<file path="config.mk">
export PLATFORM = asap7
export DESIGN_NAME = riscv_cmd_streamer_param
export DESIGN_NICKNAME = d
export VERILOG_FILES = /design/src/rtl/riscv_cmd_streamer_param.sv
export SDC_FILE = /design/constraint.sdc
export NUM_CORES = 2
export LEC_CHECK = 0
export CAP_MARGIN = 15
export CORE_MARGIN = 2
export CORE_UTILIZATION = 60
export CORNER = TC
export CTS_CLUSTER_SIZE = 24
export DETAILED_ROUTE_END_ITERATION = 7
export DONT_BUFFER_PORTS = 1
export GPL_TIMING_DRIVEN = 0
export PLACE_DENSITY = 0.78
export SLEW_MARGIN = 20
export SYNTH_ARGS = -nofsm -noshare
export SYNTH_HDL_FRONTEND = slang
export SYNTH_SLANG_ARGS = --single-unit
export TNS_END_PERCENT = 10
</file>
<file path="constraint.sdc">
# times in ps, capacitances in fF
create_clock -name clk -period 810 [get_ports clk]
set_input_delay 40.5 -clock clk [delete_from_list [all_inputs] [get_ports clk]]
set_output_delay 40.5 -clock clk [all_outputs]
set_load 1 [all_outputs]
</file>
<file path="src/rtl/riscv_cmd_streamer_param.sv">
// Parametrised command streamer: presents a base/length window of a local command
// memory on a valid/ready stream, one-shot or looping, with graceful stop.
module riscv_cmd_streamer_param #(
    parameter int DATA_W = 32,
    parameter int DEPTH  = 64,
    parameter int ADDR_W = 6,
    parameter int CNT_W  = 16
) (
    input  logic              clk,
    input  logic              reset,
    input  logic              load_we,
    input  logic [ADDR_W-1:0] load_addr,
    input  logic [DATA_W-1:0] load_data,
    input  logic              start,
    input  logic [ADDR_W-1:0] base_addr,
    input  logic [ADDR_W:0]   length,
    input  logic              loop_mode,
    input  logic              stop,
    output logic              cmd_valid,
    output logic [DATA_W-1:0] cmd_data,
    output logic              cmd_last,
    input  logic              cmd_ready,
    output logic              busy,
    output logic              done,
    output logic [CNT_W-1:0]  xfer_count
);

    typedef enum logic [1:0] {IDLE, STREAM, DONE} state_t;

    localparam logic [ADDR_W:0] LEN_MAX = (ADDR_W+1)'(DEPTH);

    state_t             state_q;
    logic [DATA_W-1:0]  mem_q [DEPTH];
    logic [ADDR_W-1:0]  ptr_q;
    logic [ADDR_W-1:0]  base_q;
    logic [ADDR_W:0]    len_q;
    logic [ADDR_W:0]    idx_q;
    logic               loop_q;
    logic               stop_pending_q;
    logic               cmd_valid_q;
    logic               cmd_last_q;
    logic [DATA_W-1:0]  cmd_data_q;
    logic               busy_q;
    logic               done_q;
    logic [CNT_W-1:0]   xfer_count_q;

    logic               handshake;
    logic               start_ok;
    logic               finish_d;
    logic [ADDR_W-1:0]  ptr_d;
    logic [ADDR_W:0]    idx_d;
    logic               last_d;

    // idx_q is the 1-based position of the presented word within the current pass
    always_comb begin
        handshake = cmd_valid_q && cmd_ready;
        start_ok  = start && (length != '0) && (length <= LEN_MAX);
        finish_d  = (cmd_last_q && !loop_q) || stop_pending_q || stop;
        ptr_d     = ptr_q + 1'b1;
        idx_d     = idx_q + 1'b1;
        if (cmd_last_q) begin
            ptr_d = base_q;
            idx_d = (ADDR_W+1)'(1);
        end
        last_d = (idx_d == len_q);
    end

    always_ff @(posedge clk) begin
        if (load_we && !busy_q) begin
            mem_q[load_addr] <= load_data;
        end
    end

    always_ff @(posedge clk) begin
        if (reset) begin
            state_q        <= IDLE;
            ptr_q          <= '0;
            base_q         <= '0;
            len_q          <= '0;
            idx_q          <= '0;
            loop_q         <= 1'b0;
            stop_pending_q <= 1'b0;
            cmd_valid_q    <= 1'b0;
            cmd_last_q     <= 1'b0;
            cmd_data_q     <= '0;
            busy_q         <= 1'b0;
            done_q         <= 1'b0;
            xfer_count_q   <= '0;
        end else begin
            case (state_q)
                IDLE: begin
                    if (start_ok) begin
                        base_q       <= base_addr;
                        len_q        <= length;
                        loop_q       <= loop_mode;
                        ptr_q        <= base_addr;
                        idx_q        <= (ADDR_W+1)'(1);
                        xfer_count_q <= '0;
                        cmd_data_q   <= mem_q[base_addr];
                        cmd_last_q   <= (length == (ADDR_W+1)'(1));
                        cmd_valid_q  <= 1'b1;
                        busy_q       <= 1'b1;
                        state_q      <= STREAM;
                    end
                end
                STREAM: begin
                    if (handshake) begin
                        xfer_count_q <= xfer_count_q + 1'b1;
                        if (finish_d) begin
                            cmd_valid_q <= 1'b0;
                            cmd_last_q  <= 1'b0;
                            busy_q      <= 1'b0;
                            done_q      <= 1'b1;
                            state_q     <= DONE;
                        end else begin
                            ptr_q      <= ptr_d;
                            idx_q      <= idx_d;
                            cmd_data_q <= mem_q[ptr_d];
                            cmd_last_q <= last_d;
                        end
                    end else if (stop) begin
                        stop_pending_q <= 1'b1;
                    end
                end
                DONE: begin
                    done_q         <= 1'b0;
                    stop_pending_q <= 1'b0;
                    state_q        <= IDLE;
                end
                default: state_q <= IDLE;
            endcase
        end
    end

    assign cmd_valid  = cmd_valid_q;
    assign cmd_data   = cmd_data_q;
    assign cmd_last   = cmd_last_q;
    assign busy       = busy_q;
    assign done       = done_q;
    assign xfer_count = xfer_count_q;

endmodule

</file>
==> impl_metrics.json <==
{
  "design_area_um2": 1860,
  "start_util_pct": 60.3,
  "worstMarginPinSlew_ps": 302,
  "finalWeightedCongestion": 1.03,
  "ys_warn_count": 1,
  "synthesis.nets": 14700,
  "max_stage_delay_ps": 87,
  "via_per_inst": 13.1,
  "hold-path-cell-count": 4,
  "insertion_delay_ps": 154,
  "fill_cells": 16200,
  "worst_r2r_path_depth": 10,
  "finalHoldViolations": 0,
  "rsz0062_at_grt": "no",
  "reg2reg_slack_ps": 140,
  "netlist_area_um2": 1760,
  "whs_ps": 11.7,
  "die_w_um": 58.2,
  "setup_viol": 0,
  "r2r_start": "cmd_last",
  "p_leak_uw": 1.58,
  "num_io_pins": 110,
  "synth.largest_area_cell": "DFFHQNx1",
  "cp.arrival_ps": 800,
  "area_growth_pct": 5.42,
  "vias": 204000,
  "cts_buffers": 116,
  "cts_resized": 0,
  "pwr_density_cell_nw_per_um2": 6310,
  "status": "complete, but fails checks",
  "required_ps": 939,
  "drt_iter0_markers": 13000,
  "yosysTopAreaCellShare_pct": 35.3,
  "combPwrFrac_pct": 33.0,
  "drt_pre_antenna_iters": 8,
  "min_period_ps": 670,
  "layout-drive-gt1-share_pct": 29.0,
  "synthTopCellsByArea": "DFFHQNx1 35%, AO21x1 15%, NOR2x1 10%",
  "drc": 17,
  "failed_checks": "design-rule violations",
  "finalClockSkew_ps": 22.9,
  "htree_levels": 3,
  "netlist_instances": 14600,
  "cp_cell_sequence": "OR2x2, BUFx3, NAND2x2, BUFx2, BUFx2, BUFx2, OA211x2, AO21x1, OAI22x1, OA31x2",
  "p_seq_share_pct": 42.5,
  "worstSetupEndpointType": "register",
  "worst-path-buf-inv": 4,
  "die_h_um": 58.2,
  "min_to": "mem_q[15][23]",
  "detailed_place.area_um2": 1780,
  "fin_crit_sh_pct": 82.7,
  "synthArstFlopShare_pct": 0,
  "critPathTopFamily": "buffers and inverters",
  "start_kind": "register",
  "finalNonFillerCells": 15600,
  "syn_area_per_cell_um2": 0.120,
  "drv_slew": 0,
  "crit_top_cell": "BUFx2",
  "cts_num_sinks": 2129,
  "cts_tree": "built",
  "min_from": "load_data[23]",
  "clockRootBuffer": "BUFx16f",
  "power.share.clock_pct": 24.5,
  "clockBufferDepth": 4,
  "wl_per_cell_um": 8.14,
  "ant_nets": 0,
  "dpl.hpwl_um": 88200,
  "row_count": 200,
  "hp-class": "input port to register",
  "ys_seq_elements": 2129,
  "sw_frac_of_total_pct": 36.3,
  "seq_area_frac_synth_pct": 35.3,
  "path_class": "register to register",
  "wirelength_um": 127000,
  "grt_pass1_wl_um": 149000,
  "grt_max_degree": 25,
  "grt_usage_pct": 41.6,
  "synth_cell_types": 44,
  "worstPathMaxFanout": 10,
  "core_area_um2": 2920,
  "maxCapViolCount": 0,
  "diodes": 0,
  "yosysMostFrequentCell": "AO21x1",
  "synth_common_cells": "3,044 x AO21x1, 2,129 x DFFHQNx1, 2,070 x NOR2x1",
  "peakVddDrop_mv": 5.44,
  "overflow": 0,
  "nets": 15000,
  "die_area_um2": 3380,
  "synth_flop_cell": "DFFHQNx1",
  "port_buffers": 0,
  "tns_ps": 0,
  "cpMaxStageDelayCell": "BUFx2",
  "dp.cells": 15200,
  "switching_power_uw": 4260,
  "clkTransAtPathRegs_ps": 23,
  "p_int_uw": 7460,
  "grt_pass1_vias": 144000,
  "timing.rr.end": "cmd_data[16]",
  "max_freq_ghz": 1.49,
  "relSlewSlack_pct": 5.56
}
[how the worst max path moves through the flow]
stage,from,end,slack [ps],cells past startpoint
after CTS,cmd_last,cmd_data[16],221,10
after detailed placement,cmd_last,cmd_data[16],224,10
final,cmd_last,cmd_data[16],140,10
after global placement,cmd_last,cmd_data[16],224,10
after global routing,cmd_last,cmd_data[16],207,10
after floorplan,cmd_last,cmd_data[1],424,11
[layer usage]
| layer | wire length (um) | global-route usage (%) | vias up |
|---|---|---|---|
| M7 | 5970 | 13.2 | - |
| M6 | 11700 | 24.0 | 3630 |
| M5 | 20700 | 38.1 | 7713 |
| M4 | 27800 | 38.3 | 17200 |
| M3 | 39400 | 57.9 | 33300 |
| M2 | 21600 | 56.1 | 91300 |
| M1 | - | - | 51300 |
[stage by stage]
| stage | worst slack (ps) | utilization [%] | power (uW) |
|---|---|---|---|
| 2_1_floorplan | 424 | - | 7370 |
| 3_3_place_gp | 224 | 60.9 | 8500 |
| 3_5_place_dp | 224 | 60.9 | 8520 |
| 4_1_cts | 221 | 63.5 | 11300 |
| 5_1_grt | 207 | 63.5 | 11600 |
| 6_report | 140 | 63.5 | 11700 |
[final cells by class]
cell class                 instances  area (um2)  share of cell area [%]
buffer                          1607         119                    6.39
clock buffer                     169        59.5                    3.20
clock inverter                    36        5.35                   0.288
inverter                         662        29.0                    1.56
multi-input combinational      10200         992                    53.5
sequential                      2129         621                    33.5
tap                              602        17.6                   0.946
timing repair buffer             179        13.0                   0.703
[power by group through the flow]
| stage | registers, uW | logic (uW) | clock network, uW |
|---|---|---|---|
| after CTS | 4930 | 3530 | 2810 |
| after floorplan | 4730 | 2640 | 0 |
| final | 4980 | 3870 | 2870 |
| after detailed placement | 5020 | 3500 | 0 |
| after global routing | 4960 | 3700 | 2890 |
| after global placement | 5030 | 3470 | 0 |
[tightest hold or removal path, stage by stage]
cell    delay [ps]
BUFx2           15
BUFx2           39
BUFx2           47
AO21x1          28
[timing repair]
item                                    CTS  global route
endpoints found under the hold margin  1245             0
setup buffers                             0             0
hold buffers                            179             0
[cells by family (layout without fill, tap and decap cells)]
family                 Yosys count  after routing  synth area share [%]
AO/OA/AOI/OAI                 5206           5206                  31.0
XOR/XNOR                        17             17                 0.156
buffers and inverters         2269           2653                  8.38
flip-flops                    2129           2129                  35.3
AND/OR/NAND/NOR               5010           5010                  25.1
[flip-flops by register name, summed over array words and instances, names as in the netlist]
register and cells:
idx_q 7, loop_q 1, cmd_last 1, stop_pending_q 1, done 1, len_q 7
cmd_data 32, mem_q 2048, ptr_q 6, state_q 2, base_q 6, xfer_count 16
busy 1
[layout by cell type, fill, tap and decap left out, types with 5 or more instances in the layout]
cell type and count:
AO21x1 3044, DFFHQNx1 2129, NOR2x1 2070, BUFx2 1739, OA211x2 988, NAND2x1 788, AND3x1 754, INVx1 660
AND2x2 605, OA21x2 331, OR3x1 328, AOI211x1 285, OR2x2 229, AO221x1 170, OR4x1 148, BUFx24 116
OA222x2 72, OAI21x1 71, BUFx3 55, AO32x1 48, AOI21x1 47, OR5x1 39, AND4x1 36, OA33x2 34
OAI22x1 31, OA22x2 28, OA31x2 27, BUFx10 17, AO33x2 14, INVx3 13, BUFx4f 11, XNOR2x2 10
BUFx16f 9, BUFx6f 8, INVx5 8, XOR2x2 6, AOI221x1 6, INVx6 6, AND5x1 5
No activity file was read; power rests on OpenSTA's default activity.
